===== config.mk =====
export PLATFORM = ihp-sg13g2
export DESIGN_NAME = arm_serial_rx_flat
export DESIGN_NICKNAME = d
export VERILOG_FILES = /design/src/rtl/arm_serial_rx_pkg.sv /design/src/rtl/arm_serial_rx_if.sv /design/src/rtl/arm_serial_rx_edge_det.sv /design/src/rtl/arm_serial_rx.sv /design/src/flat_wrapper.sv
export SDC_FILE = /design/constraint.sdc
export NUM_CORES = 1
export LEC_CHECK = 0
export BUFFER_PORTS_ARGS = -buffer_cell sg13g2_buf_2
export CORE_ASPECT_RATIO = 0.5
export CORE_MARGIN = 20
export CORE_UTILIZATION = 25
export CTS_CLUSTER_DIAMETER = 50
export DETAILED_ROUTE_END_ITERATION = 12
export GPL_TIMING_DRIVEN = 1
export SKIP_CTS_REPAIR_TIMING = 1
export SLEW_MARGIN = 20
export SYNTH_ARGS = -nofsm -noshare
export SYNTH_HDL_FRONTEND = slang
export SYNTH_SLANG_ARGS = --single-unit

===== constraint.sdc =====
create_clock -name clk_in -period 1 [get_ports clk_in]
set_input_delay 0.1 -clock clk_in [delete_from_list [all_inputs] [get_ports clk_in]]
set_output_delay 0.1 -clock clk_in [all_outputs]
set_load 0.05 [all_outputs]

===== src/rtl/arm_serial_rx_pkg.sv =====
// rtl/arm_serial_rx_pkg.sv - shared widths, timeout and FSM encodings for the serial receiver
package arm_serial_rx_pkg;

   localparam int A_W        = 7;
   localparam int D_W        = 8;
   localparam int TIMEOUT    = 64;
   // start + address + gap + data + gap + stop
   localparam int SLOT_COUNT = A_W + D_W + 4;

   function automatic int maxInt(input int a, input int b);
      return (a > b) ? a : b;
   endfunction

   localparam int BIT_CNT_W = $clog2(maxInt(A_W, D_W) + 1);
   localparam int TO_CNT_W  = $clog2(TIMEOUT);

   typedef enum logic [2:0] {
      IDLE  = 3'd0,
      ADDR  = 3'd1,
      GAP_A = 3'd2,
      DATA  = 3'd3,
      GAP_D = 3'd4,
      STOP  = 3'd5
   } rxState_t;

endpackage


===== src/rtl/arm_serial_rx_if.sv =====
// rtl/arm_serial_rx_if.sv - serial line inputs and decoded-frame outputs of the receiver
interface arm_serial_rx_if;
   import arm_serial_rx_pkg::*;

   logic           InC;
   logic           InD;
   logic           InOE;
   logic [A_W-1:0] OutA;
   logic [D_W-1:0] OutDat;
   logic           Valid;
   logic           FrameErr;
   logic           Busy;

   modport master (
      output InC, InD, InOE,
      input  OutA, OutDat, Valid, FrameErr, Busy
   );

   modport slave (
      input  InC, InD, InOE,
      output OutA, OutDat, Valid, FrameErr, Busy
   );
endinterface


===== src/rtl/arm_serial_rx_edge_det.sv =====
// rtl/arm_serial_rx_edge_det.sv - registers the serial lines and emits an aligned rising-edge slot strobe
module arm_serial_rx_edge_det (
   input  logic clk_in,
   input  logic reset,
   input  logic inC,
   input  logic inD,
   input  logic inOE,
   output logic slotEdge,
   output logic slotD,
   output logic slotOE
);
   logic inCQ, inCQQ, inDQ, inOEQ;

   // Register the lines once, then register the edge strobe together with the data it qualifies
   always_ff @(posedge clk_in) begin
      if (reset) begin
         inCQ     <= 1'b0;
         inCQQ    <= 1'b0;
         inDQ     <= 1'b0;
         inOEQ    <= 1'b0;
         slotEdge <= 1'b0;
         slotD    <= 1'b0;
         slotOE   <= 1'b0;
      end else begin
         inCQ     <= inC;
         inCQQ    <= inCQ;
         inDQ     <= inD;
         inOEQ    <= inOE;
         slotEdge <= inCQ & ~inCQQ;
         slotD    <= inDQ;
         slotOE   <= inOEQ;
      end
   end
endmodule


===== src/rtl/arm_serial_rx.sv =====
// rtl/arm_serial_rx.sv - deserializes one address/data frame and flags framing errors and timeouts
module arm_serial_rx
   import arm_serial_rx_pkg::*;
(
   input  logic           clk_in,
   input  logic           reset,
   arm_serial_rx_if.slave bus
);
   rxState_t             state, nextState;
   logic                 slotEdge, slotD, slotOE;
   logic [BIT_CNT_W-1:0] bitCnt;
   logic [TO_CNT_W-1:0]  idleCnt;
   logic [A_W-1:0]       shA, outAQ;
   logic [D_W-1:0]       shD, outDatQ;
   logic                 validQ, frameErrQ;
   logic                 timedOut, frameDone, frameErr, shiftA, shiftD;

   arm_serial_rx_edge_det u_edge (
      .clk_in   (clk_in),
      .reset    (reset),
      .inC      (bus.InC),
      .inD      (bus.InD),
      .inOE     (bus.InOE),
      .slotEdge (slotEdge),
      .slotD    (slotD),
      .slotOE   (slotOE)
   );

   // A slot edge in the same cycle always wins over the timeout
   assign timedOut = (state != IDLE) && !slotEdge && (idleCnt == TO_CNT_W'(TIMEOUT - 1));

   // State register
   always_ff @(posedge clk_in) begin
      if (reset) state <= IDLE;
      else       state <= nextState;
   end

   // Next-state: advance one slot per edge, any malformed slot or timeout returns to IDLE
   always_comb begin
      nextState = state;
      if (timedOut) begin
         nextState = IDLE;
      end else if (slotEdge) begin
         case (state)
            IDLE:    if (slotOE && !slotD) nextState = ADDR;
            ADDR:    if (!slotOE) nextState = IDLE;
                     else if (bitCnt == BIT_CNT_W'(A_W - 1)) nextState = GAP_A;
            GAP_A:   nextState = slotOE ? IDLE : DATA;
            DATA:    if (!slotOE) nextState = IDLE;
                     else if (bitCnt == BIT_CNT_W'(D_W - 1)) nextState = GAP_D;
            GAP_D:   nextState = slotOE ? IDLE : STOP;
            STOP:    nextState = IDLE;
            default: nextState = IDLE;
         endcase
      end
   end

   // Outputs of the FSM: shift strobes, frame completion and error events
   always_comb begin
      frameDone = 1'b0;
      frameErr  = timedOut;
      shiftA    = 1'b0;
      shiftD    = 1'b0;
      if (slotEdge) begin
         case (state)
            IDLE:    frameErr = slotOE && slotD;
            ADDR:    begin shiftA = slotOE; frameErr = !slotOE; end
            GAP_A:   frameErr = slotOE;
            DATA:    begin shiftD = slotOE; frameErr = !slotOE; end
            GAP_D:   frameErr = slotOE;
            STOP:    if (slotOE && !slotD) frameDone = 1'b1;
                     else frameErr = 1'b1;
            default: frameErr = 1'b1;
         endcase
      end
   end

   // Datapath: shift registers, bit and idle counters, held outputs and one-cycle pulses
   always_ff @(posedge clk_in) begin
      if (reset) begin
         shA       <= '0;
         shD       <= '0;
         bitCnt    <= '0;
         idleCnt   <= '0;
         outAQ     <= '0;
         outDatQ   <= '0;
         validQ    <= 1'b0;
         frameErrQ <= 1'b0;
      end else begin
         validQ    <= frameDone;
         frameErrQ <= frameErr;
         if (frameErr) begin
            shA     <= '0;
            shD     <= '0;
            bitCnt  <= '0;
            idleCnt <= '0;
         end else begin
            if (slotEdge || state == IDLE) idleCnt <= '0;
            else if (idleCnt != '1)        idleCnt <= idleCnt + TO_CNT_W'(1);
            if (shiftA) begin
               shA    <= {shA[A_W-2:0], slotD};
               bitCnt <= (bitCnt == BIT_CNT_W'(A_W - 1)) ? '0 : bitCnt + BIT_CNT_W'(1);
            end
            if (shiftD) begin
               shD    <= {shD[D_W-2:0], slotD};
               bitCnt <= (bitCnt == BIT_CNT_W'(D_W - 1)) ? '0 : bitCnt + BIT_CNT_W'(1);
            end
            if (frameDone) begin
               outAQ   <= shA;
               outDatQ <= shD;
               shA     <= '0;
               shD     <= '0;
            end
         end
      end
   end

   assign bus.OutA     = outAQ;
   assign bus.OutDat   = outDatQ;
   assign bus.Valid    = validQ;
   assign bus.FrameErr = frameErrQ;
   assign bus.Busy     = (state != IDLE);
endmodule


===== src/flat_wrapper.sv =====
// flat-port wrapper written by rule: the top's interface ports become plain ports
module arm_serial_rx_flat import arm_serial_rx_pkg::*;
  (clk_in, reset, bus_InC, bus_InD, bus_InOE, bus_OutA, bus_OutDat, bus_Valid, bus_FrameErr, bus_Busy);
  arm_serial_rx_if bus_i ();
  input  logic clk_in;
  input  logic reset;
  input wire logic [$bits(bus_i.InC)-1:0] bus_InC;
  input wire logic [$bits(bus_i.InD)-1:0] bus_InD;
  input wire logic [$bits(bus_i.InOE)-1:0] bus_InOE;
  output wire logic [$bits(bus_i.OutA)-1:0] bus_OutA;
  output wire logic [$bits(bus_i.OutDat)-1:0] bus_OutDat;
  output wire logic [$bits(bus_i.Valid)-1:0] bus_Valid;
  output wire logic [$bits(bus_i.FrameErr)-1:0] bus_FrameErr;
  output wire logic [$bits(bus_i.Busy)-1:0] bus_Busy;
  assign bus_i.InC = bus_InC;
  assign bus_i.InD = bus_InD;
  assign bus_i.InOE = bus_InOE;
  assign bus_OutA = bus_i.OutA;
  assign bus_OutDat = bus_i.OutDat;
  assign bus_Valid = bus_i.Valid;
  assign bus_FrameErr = bus_i.FrameErr;
  assign bus_Busy = bus_i.Busy;
  arm_serial_rx u_core (.clk_in(clk_in), .reset(reset), .bus(bus_i));
endmodule

# --- Yosys cells after proc, flatten, opt, wreduce, memory -nomap -nowiden ---
# Index checks and enable logic that the tools add are counted.
op_classes:
  n_bitwise: 3
  add_sub_neg: 2
  shifts: 0
  n_div: 0
  n_lt_le_gt_ge: 0
  n_reduce_logical: 19
  mul: 0
  n_mux: 22
  eq_ne: 12
ops:
  columns: ["cell", "count"]
  rows:
  - ["two-way mux 3 bit", 6]
  - ["two-way mux 4 bit", 4]
  - ["one-hot mux 3 bit (5 select lines)", 1]
  - ["two-way mux 1 bit", 9]
  - ["equality test 4 x 3 -> 1 bit (second input constant)", 2]
  - ["OR reduction 2 bit", 4]
  - ["adder 6 x 1 -> 6 bit (second input constant)", 1]
  - ["equality test 3 x 2 -> 1 bit (second input constant)", 2]
  - ["equality test 3 bit (second input constant)", 2]
  - ["equality test 6 bit (second input constant)", 1]
  - ["inequality test 3 x 2 -> 1 bit (second input constant)", 2]
  - ["inequality test 6 bit (second input constant)", 1]
  - ["OR reduction 3 bit", 2]
  - ["adder 4 x 1 -> 4 bit (second input constant)", 1]
  - ["logical AND 1 bit", 4]
  - ["one-hot mux 1 bit (4 select lines)", 1]
  - ["AND reduction 4 bit", 1]
  - ["equality test 3 x 1 -> 1 bit (second input constant)", 1]
  - ["zero test 1 bit", 3]
  - ["zero test 3 bit", 1]
  - ["nonzero test 3 bit", 1]
  - ["two-way mux 2 bit", 1]
  - ["inequality test 2 x 1 -> 1 bit (second input constant)", 1]
  - ["NOT 1 bit", 2]
  - ["4 further kinds", 4]
totals:
  out_inout_bits: 18
  mem_bits_rw: 0
  in_bits: 5
  mem_count: 0
  latch_bits: 0
  regBits: 52
  mem_bits_ro: 0

# --- Depth between registers and ports, before layout ---
# Gate-level depths: netlist (run 1).
logic_depth:
  ltp_word: 8
  depth_mapped: 8
  depth_no_buf: 4

# --- Hierarchy ---
# From an unflattened synthesis (run 1), not the netlist that was laid out.
hier_totals:
  hier_cells: 224
  area_unflattened_um2: 4334.5
by_module_without_submodules:
  columns: ["mod", "seq_area_each_um2", "n_inst", "area_per_inst_um2", "cells_per_inst"]
  rows:
  - ["arm_serial_rx", 2204.5, 1, 3917.2, 209]
  - ["arm_serial_rx_edge_det", 342.9, 1, 417.3, 15]

# --- Worst setup path before layout (run 1) ---
# OpenSTA, ideal clock, no wires.
synth_timing:
  kind: "register to register"
  startpoint: "reg u_core.state[1]"
  endpoint: "reg u_core.shA[3]"
  slack_ns: 0.035
  required_ns: 0.881
  path_buffers: 2
  stages_incl_launch_ff: 7
  setup_time_ns: 0.119
  synth_period_minus_slack_ns: 0.965
  arrival_time_ns: 0.846
  path_cell_list: "dfrbpq_1 buf_8 or2_1 a21oi_1 nor3_2 buf_8 nor3_1"
synth_via:
  elab_chain_cells: 7
synth_rtl:
  columns: ["element", "line", "source"]
  rows:
  - ["start: declaration", "arm_serial_rx.sv:9", "rxState_t state, nextState;"]
  - ["start signal: assignment", "arm_serial_rx.sv:35", "else state <= nextState;"]
  - ["nonzero test 3 bit", "arm_serial_rx.sv:30", "assign timedOut = (state != IDLE) && !slotEdge && (idleCnt == TO_CNT_W'(TIMEOUT - 1));"]
  - ["logical AND 1 bit (2 in series)", "arm_serial_rx.sv:30", null]
  - ["two-way mux 1 bit", "arm_serial_rx.sv:71", "STOP: if (slotOE && !slotD) frameDone = 1'b1;"]
  - ["one-hot mux 1 bit (4 select lines)", "arm_serial_rx.sv:65", "case (state)"]
  - ["two-way mux 1 bit", "arm_serial_rx.sv:64", "if (slotEdge) begin"]
  - ["OR reduction 3 bit (no line)", null, null]
  - ["end signal: assignment", "arm_serial_rx.sv:101", "shA <= {shA[A_W-2:0], slotD};"]
  - ["end: declaration", "arm_serial_rx.sv:13", "logic [A_W-1:0] shA, outAQ;"]
# Several ways; a longest one is shown, not always the timed one.
# A chain may end at the register's enable or synchronous reset.

# --- Worst setup path in the final report (run 1) ---
layout_timing:
  startpoint: "reg u_core.state[0]"
  endpoint: "reg u_core.state[1]"
layout_via:
  elab_chain_cells: 4
layout_rtl:
  columns: ["element"]
  rows:
  - ["branches (longest 4 deep; another with AND reduction 4 bit)"]
# Parallel ways; which one is timed is not known.

==> results of run 1 <==
-- Yosys cell counts (all sizes together) --
cell / number / area [µm²]
a21o: 1 / 12.7
a21oi: 21 / 191
a221oi: 2 / 29.0
a22oi: 1 / 10.8
and2: 2 / 18.1
and3: 1 / 12.7
and4: 1 / 14.5
buf: 16 / 256
dfrbpq: 52 / 2550
inv: 22 / 120
mux2: 14 / 254
nand2: 36 / 261
nand2b: 5 / 56.2
nand3: 4 / 36.3
nand3b: 2 / 25.4
nand4: 1 / 10.9
nor2: 13 / 94.3
nor2b: 7 / 63.5
nor3: 26 / 258
nor4: 5 / 54.4
o21ai: 4 / 36.3
or2: 5 / 45.4
or3: 2 / 25.4
or4: 1 / 16.3
tiehi: 1 / 7.26
xnor2: 6 / 87.1
xor2: 3 / 43.5
-- metal layers --
layer / GRT usage (%) / routed length (µm)
Metal2: 7.61 / 4140
Metal5: 0 / 0
Metal3: 5.64 / 3530
Metal4: 0 / 119
-- sequential cells by signal, summed over array words and instances, names as in the netlist --
| name | count |
|---|---|
| u_core.bitCnt | 4 |
| u_core.bus.FrameErr | 1 |
| u_core.bus.OutA | 7 |
| u_core.bus.OutDat | 8 |
| u_core.bus.Valid | 1 |
| u_core.idleCnt | 6 |
| u_core.shA | 7 |
| u_core.shD | 8 |
| u_core.state | 3 |
| u_core.u_edge.inCQ | 1 |
| u_core.u_edge.inCQQ | 1 |
| u_core.u_edge.inDQ | 1 |
| u_core.u_edge.inOEQ | 1 |
| u_core.u_edge.slotD | 1 |
| u_core.u_edge.slotEdge | 1 |
| u_core.u_edge.slotOE | 1 |
-- per-stage QoR --
| step | setup slack, ps | util [%] |
|---|---|---|
| global route | -77.4 | 35.0 |
| detailed placement | -112 | 30.9 |
| finish | -27.7 | 35.0 |
| floorplan | 34.8 | - |
| CTS | -123 | 32.2 |
| global placement | -85.4 | 30.9 |
-- worst paths after layout --
path	to	startpoint	cells past startpoint	slack (ps)
min reg2reg	u_core.u_edge.slotEdge	u_core.u_edge.inCQQ	1	230
max reg2reg	u_core.state[1]	u_core.state[0]	8	-30
min	u_core.u_edge.inOEQ	bus_InOE	2	80
max	u_core.state[1]	u_core.state[0]	8	-30
-- cells by family (layout without fill, tap and decap cells) --
logic type	Yosys count	count (layout)	synth area share, %
and+or+nand+nor	111	111	21.6
DFF	52	52	55.5
buffers and inverters	38	123	8.19
AOI/OAI and AO/OA	29	29	6.09
muxes	14	14	5.54
xor gates and xnor gates	9	9	2.85
other	1	52	0.158
-- power groups by stage --
| stage | Sequential [mW] | Combinational [mW] | Clock (mW) |
|---|---|---|---|
| detailed placement | 2.86 | 0.0858 | 0 |
| global placement | 2.86 | 0.0849 | 0 |
| floorplan | 2.86 | 0.0622 | 0 |
| finish | 2.83 | 0.104 | 1.19 |
| CTS | 2.83 | 0.0858 | 1.23 |
| global route | 2.83 | 0.117 | 1.29 |
-- worst max-delay path, cell delays in order (launching register included) --
cell and delay, ps:
dfrbpq_2 190, buf_2 90, nor3_2 40, or4_2 250, buf_2 90, nand2b_2 70
buf_8 90, buf_1 60, nor2_1 30
-- area by class of cell --
| cell class | instances | share of cell area (%) |
|---|---|---|
| clock inverter | 4 | 0.359 |
| multi-input combinational | 163 | 30.9 |
| sequential | 52 | 42.1 |
| timing repair buffer | 88 | 15.0 |
| tie | 52 | 6.22 |
| clock buffer | 9 | 3.50 |
| inverter | 22 | 1.97 |
==> impl_metrics.csv, run 1 <==
group,metric,value,unit
flow_run,cap_violations,0,
floorplan,boundaryPins,23,
worst_setup_path,cp_max_fo,5,
routing,drt_iter0_drc,93,
sta,drv_fanout,0,
clock_network,clk_latency,170,ps
grt,grt_max_degree,9,
worst_setup_path,critPathKind,"reg2reg",
power,leakagePower,733,nW
placed_design,dp_hpwl,5760,µm
layout,finalNetCount,393,
sta,fin_crit,1030,ps
sta,whs,78.7,ps
layout,design_area,0.00607,mm²
routing,num_vias,1902,
sta,worstMarginPinSlew,259,ps
sta,rsz0062_at_grt,"true",
layout,multi_input_area,0.00187,mm²
clock_network,cts_sinks,52,
clock_network,clockBufferDepth,2,
logic_synthesis,synth.distinct_cells,32,
layout,n_fill_cell,1117,
worst_setup_path,worstPathArrival,1090,ps
routing,postRouteAntennaNets,0,
layout,mostFrequentLayoutCells,"tiehi (52), dfrbpq_1 (48), buf_1 (38)",
routing,firstDrtPassIters,4,
floorplan,core-area,0.0173,mm²
logic_synthesis,ys_warn_count,1,
power,power.total,4.12,mW
floorplan,fp.dieH,136,µm
sta,skew,3.80,ps
floorplan,rows,24,
floorplan,die-area,0.0314,mm²
placed_design,place.gp.congestion,0.489,
floorplan,die-width,232,µm
clock_network,cts_tree,"done",
sta,tns,-98.1,ps
clock_network,cts-root-buf,"buf_8",
layout,layout-drive-gt1-share,28.2,%
power,internal-power,3.54,mW
power,seqPwrFrac,68.7,%
status,violations,"negative setup slack",
worst_setup_path,end_kind,"flop",
worst_setup_path,worstPathRequired,1060,ps
layout,register_area,0.00255,mm²
power,power.share.switching,14.0,%
logic_synthesis,syn_area,0.00459,mm²
routing,drt_wl_total,7790,µm
grt,grt_usage,3.25,%
floorplan,floorplan.initialDensity,26.5,%
layout,area_growth,32.3,%
logic_synthesis,ys_ff_latch,52,
power,power.density,680,mW/mm²
sta,setup_slack,-27.7,ps
sta,slew_violations,0,
floorplan,tap_cells,0,
logic_synthesis,synth_cells,254,
placed_design,dp.cells,361,
power,switching_power,578,µW
layout,instances_no_fill,390,
sta,slew-limit-headroom,89.7,%
logic_synthesis,ys_seq_area_share,55.5,%
power,irDropWorstVdd,5720,µV
routing,drt-vias-per-instance,4.88,
power,p_clk_share,28.8,%
sta,finalCritPeriodShare,103,%
worst_setup_path,worstSetupStartpointType,"flop",
grt,grt_pass1_wl,11600,µm
hold_path,worstHoldPathType,"in2reg",
logic_synthesis,avgSynthCellArea,18.1,µm²
grt,grt_pass1_vias,2003,
sta,fmax,973,MHz
clock_network,h-tree-depth,3,
sta,hold_viol,0,
placed_design,io_buffers,22,
placed_design,place_area,0.00535,mm²
routing,wl_per_cell,20.0,µm
clock_network,numCtsBuffers,9,
routing,drc,0,
clock_network,path_clk_slew,30,ps
layout,n_antenna_cell,0,
grt,antenna_found_initial,0,
grt,grt_overflow,0,
power,p_comb_share,2.5,%
layout,final_common_cell,"tiehi",
sta,setup_viol,16,
status,status,"finished with violations",
No activity file was read; power rests on OpenSTA's default activity.
==> run 2: changes to the inputs <==
clock period = 1.15 ns   (was 1 ns; I/O delays follow)
==> impl_metrics.csv, run 2 (same netlist as run 1, synthesis figures left out) <==
group,metric,value,unit
sta,setup_slack,87.3,ps
sta,fmax,941,MHz
layout,n_antenna_cell,0,
flow_run,cap_violations,0,
worst_setup_path,crit_chain,"nand3_1 -> buf_2 -> nor2_1 -> mux2_1 -> nor3_1",
power,power.density,654,mW/mm²
worst_setup_path,r2r_slack,90,ps
floorplan,tap_cells,0,
clock_network,clk_latency,170,ps
power,irDropWorstVdd,3920,µV
grt,gr-usage-metal2,7.74,%
sta,finalCritPeriodShare,92.4,%
hold_path,hold_depth,2,
grt,grt_pass1_wl,11600,µm
worst_setup_path,critical_path.top_delay_family,"simple AND/OR/NAND/NOR gates",
layout,finalNetCount,358,
routing,drc,0,
power,power.total,3.54,mW
sta,setup_viol,0,
clock_network,clockBufferDepth,2,
layout,area_growth,18.2,%
layout,mostFrequentLayoutCells,"tiehi (52), dfrbpq_1 (47), nand2_1 (36)",
worst_setup_path,r2r-start,"u_core.u_edge.slotOE",
sta,slew_violations,0,
sta,hold_viol,0,
placed_design,io_buffers,22,
clock_network,numCtsBuffers,9,
worst_setup_path,r2r-end,"u_core.shA[0]",
worst_setup_path,end_kind,"flop",
hold_path,min_from,"bus_InC",
layout,layout-drive-gt1-share,15.2,%
floorplan,fp.dieH,136,µm
worst_setup_path,crit_end,"u_core.shA[0]",
sta,drv_fanout,0,
floorplan,die-width,232,µm
grt,grt_max_degree,9,
routing,postRouteAntennaNets,0,
worst_setup_path,path_buf_inv,1,
grt,grt_pass1_vias,1880,
sta,slew-limit-headroom,89.7,%
hold_path,worstHoldPathType,"in2reg",
grt,top_usage_layer,"Metal2",
clock_network,cts-root-buf,"buf_8",
grt,grt_usage,3.23,%
sta,tns,0,ps
worst_setup_path,slowest_stage,"dfrbpq_2",
worst_setup_path,critPathKind,"reg2reg",
routing,num_vias,1844,
floorplan,rows,24,
worst_setup_path,cp_max_fo,8,
routing,drt_iter0_drc,65,
grt,grtUsagemetal4,0,%
power,leakagePower,761,nW
routing,firstDrtPassIters,5,
worst_setup_path,worstPathRequired,1190,ps
routing,drt_wl_total,7270,µm
clock_network,path_clk_slew,30,ps
worst_setup_path,max_stage_delay,220,ps
layout,final_common_cell,"tiehi",
floorplan,die-area,0.0314,mm²
sta,rsz0062_at_grt,"false",
placed_design,place.gp.congestion,0.486,
sta,fin_crit,1060,ps
routing,wl_per_cell,20.5,µm
floorplan,floorplan.initialDensity,26.5,%
status,status,"finished clean",
placed_design,dp_slack,-40.5,ps
worst_setup_path,worstPathArrival,1100,ps
grt,use_metal3,5.47,%
floorplan,boundaryPins,23,
clock_network,cts_sinks,52,
worst_setup_path,crit_cells,5,
clock_network,cts_tree,"done",
routing,drt-vias-per-instance,5.19,
layout,finalCoreUtilization,31.3,%
clock_network,h-tree-depth,3,
sta,skew,1.60,ps
worst_setup_path,worstSetupStartpointType,"flop",
grt,grt_overflow,0,
placed_design,dp_hpwl,5710,µm
floorplan,core-area,0.0173,mm²
sta,worstMarginPinSlew,258,ps
grt,antenna_found_initial,0,
worst_setup_path,r2r_cells,5,
worst_setup_path,crit_path_start,"u_core.u_edge.slotOE",
[run 2: cell count changes in the layout (fill, tap and decap cells not counted), sizes merged]
cell,previous run,this run
buf,97,62
[run 2: area by class of cell]
class | count | area, µm²
repair buffers | 53 | 457
clock inverters | 4 | 21.8
fillers | 1162 | 11900
inverters | 22 | 120
clock buffers | 9 | 212
tie cells | 52 | 377
multi-input cells | 163 | 1670
flip-flops and latches | 52 | 2560
[run 2: metal layers]
layer,vias up,routed length [µm]
Metal5,-,8
Metal4,4,73
Metal3,26,3470
Metal2,786,3720
Metal1,1028,-
[run 2: report_power, final]
group	internal (mW)	switching, mW	total [mW]
Sequential	2.46	0.00434	2.46
Combinational	0.0205	0.0459	0.0664
Clock	0.586	0.427	1.01
[run 2: worst min path at each step]
stage                                         to  slack, ps
after floorplan               u_core.u_edge.inCQ        210
after global placement    u_core.u_edge.slotEdge        220
after detailed placement  u_core.u_edge.slotEdge        220
after CTS                     u_core.u_edge.inCQ         80
after global routing          u_core.u_edge.inCQ         80
final                         u_core.u_edge.inCQ         90
[run 2: through the flow]
| stage | area [µm²] | cells | hold WS [ps] |
|---|---|---|---|
| 2_1_floorplan | 4960 | 305 | 205 |
| 3_3_place_gp | 5080 | 334 | 218 |
| 3_5_place_dp | 5080 | 334 | 218 |
| 4_1_cts | 5310 | 347 | 80.0 |
| 5_1_grt | 5420 | 355 | 77.2 |
| 6_report | 5420 | 355 | 90.7 |
==> run 3: changes to the inputs <==
REMOVE_ABC_BUFFERS = 1   (was unset)
==> impl_metrics.csv, run 3 (same netlist as run 1, synthesis figures left out) <==
group,metric,value,unit
worst_setup_path,worstPathRequired,1210,ps
worst_setup_path,worstSetupStartpointType,"flop",
floorplan,rows,24,
power,leakagePower,752,nW
sta,finalCritPeriodShare,98.8,%
placed_design,dp_slack,-61.2,ps
floorplan,tap_cells,0,
routing,drc,0,
floorplan,die-width,232,µm
placed_design,io_buffers,22,
power,power.density,644,mW/mm²
worst_setup_path,end_kind,"flop",
worst_setup_path,r2r-start,"u_core.u_edge.slotOE",
worst_setup_path,worstPathArrival,1200,ps
sta,worstMarginPinSlew,231,ps
sta,setup_slack,13.5,ps
power,p_comb_share,1.9,%
sta,drv_fanout,0,
layout,finalNetCount,364,
grt,antenna_found_initial,0,
floorplan,boundaryPins,23,
placed_design,place_area,0.00515,mm²
routing,postRouteAntennaNets,0,
status,status,"finished clean",
grt,grt_max_degree,9,
placed_design,dp.cells,340,
power,p_clk_share,28.5,%
grt,grt_usage,3.35,%
clock_network,cts_sinks,52,
layout,n_antenna_cell,0,
worst_setup_path,cp_max_fo,7,
worst_setup_path,path_buf_inv,3,
clock_network,numCtsBuffers,9,
worst_setup_path,critPathMostFrequentCell,"buf_1",
sta,tns,0,ps
floorplan,floorplan.initialDensity,26.5,%
worst_setup_path,r2r_slack,10,ps
layout,mostFrequentLayoutCells,"tiehi (52), dfrbpq_1 (51), nand2_1 (36)",
sta,slew_violations,0,
power,internal-power,3.07,mW
sta,setup_viol,0,
worst_setup_path,critical_path.top_delay_family,"buffers and inverters",
clock_network,path_clk_slew,30,ps
layout,instances_no_fill,361,
grt,grt_overflow,0,
worst_setup_path,slowest_stage,"nor3_2",
placed_design,dp_hpwl,5710,µm
power,power.total,3.54,mW
sta,slew-limit-headroom,90.8,%
hold_path,worstHoldPathType,"in2reg",
power,irDropWorstVdd,6780,µV
clock_network,cts-root-buf,"buf_8",
sta,fmax,880,MHz
routing,drt_wl_total,7330,µm
power,seqPwrFrac,69.5,%
floorplan,die-area,0.0314,mm²
sta,skew,2.18,ps
worst_setup_path,crit_chain,"buf_1 -> xor2_1 -> o21ai_1 -> nor3_2 -> buf_1 -> buf_1 -> nor3_1",
routing,drt_iter0_drc,68,
clock_network,clockBufferDepth,2,
clock_network,cts_tree,"done",
worst_setup_path,critPathKind,"reg2reg",
grt,grt_pass1_wl,12000,µm
worst_setup_path,crit_path_start,"u_core.u_edge.slotOE",
worst_setup_path,max_stage_delay,220,ps
routing,wl_per_cell,20.3,µm
power,power.share.switching,13.4,%
grt,grt_pass1_vias,1984,
layout,layout-drive-gt1-share,15.0,%
placed_design,place.gp.congestion,0.485,
routing,firstDrtPassIters,4,
layout,design_area,0.00550,mm²
floorplan,core-area,0.0173,mm²
clock_network,h-tree-depth,3,
power,switching_power,474,µW
floorplan,fp.dieH,136,µm
layout,finalCoreUtilization,31.7,%
hold_path,min_from,"bus_InD",
layout,area_growth,19.9,%
layout,final_common_cell,"tiehi",
routing,num_vias,1838,
sta,fin_crit,1140,ps
clock_network,clk_latency,170,ps
flow_run,cap_violations,0,
routing,drt-vias-per-instance,5.09,
sta,whs,88.1,ps
sta,hold_viol,0,
run 3: cell types whose count changed in the layout (fill, tap and decap cells not counted), sizes merged:
cell / change
buf: +6
run 3: final cells by class:
class / count / area (µm²)
clock buffer: 9 / 212
clock inverter: 4 / 21.8
fill: 1180 / 11800
inverter: 22 / 120
multi-input combinational: 163 / 1670
sequential: 52 / 2550
tie: 52 / 377
timing repair buffer: 59 / 544
run 3: path summary, 6_finish.rpt:
path / to / depth (start not counted)
hold / removal: u_core.u_edge.inDQ / 2
setup / recovery: u_core.shD[7] / 7
hold reg to reg: u_core.u_edge.slotEdge / 1
setup reg to reg: u_core.shD[7] / 7
run 3: power by group through the flow:
stage	logic [mW]	registers, mW	clock network, mW
2_1_floorplan	0.0371	2.49	0
5_1_grt	0.0789	2.46	1.12
3_3_place_gp	0.0639	2.49	0
3_5_place_dp	0.0636	2.49	0
6_report	0.0683	2.46	1.01
4_1_cts	0.0639	2.46	1.05
run 3: routing by layer:
layer | wire length, µm | up-vias | global-route usage, %
Metal1 | - | 1046 | -
Metal2 | 4160 | 775 | 8.66
Metal3 | 3100 | 17 | 5.22
Metal4 | 68 | 0 | 0
Metal5 | 0 | - | 0
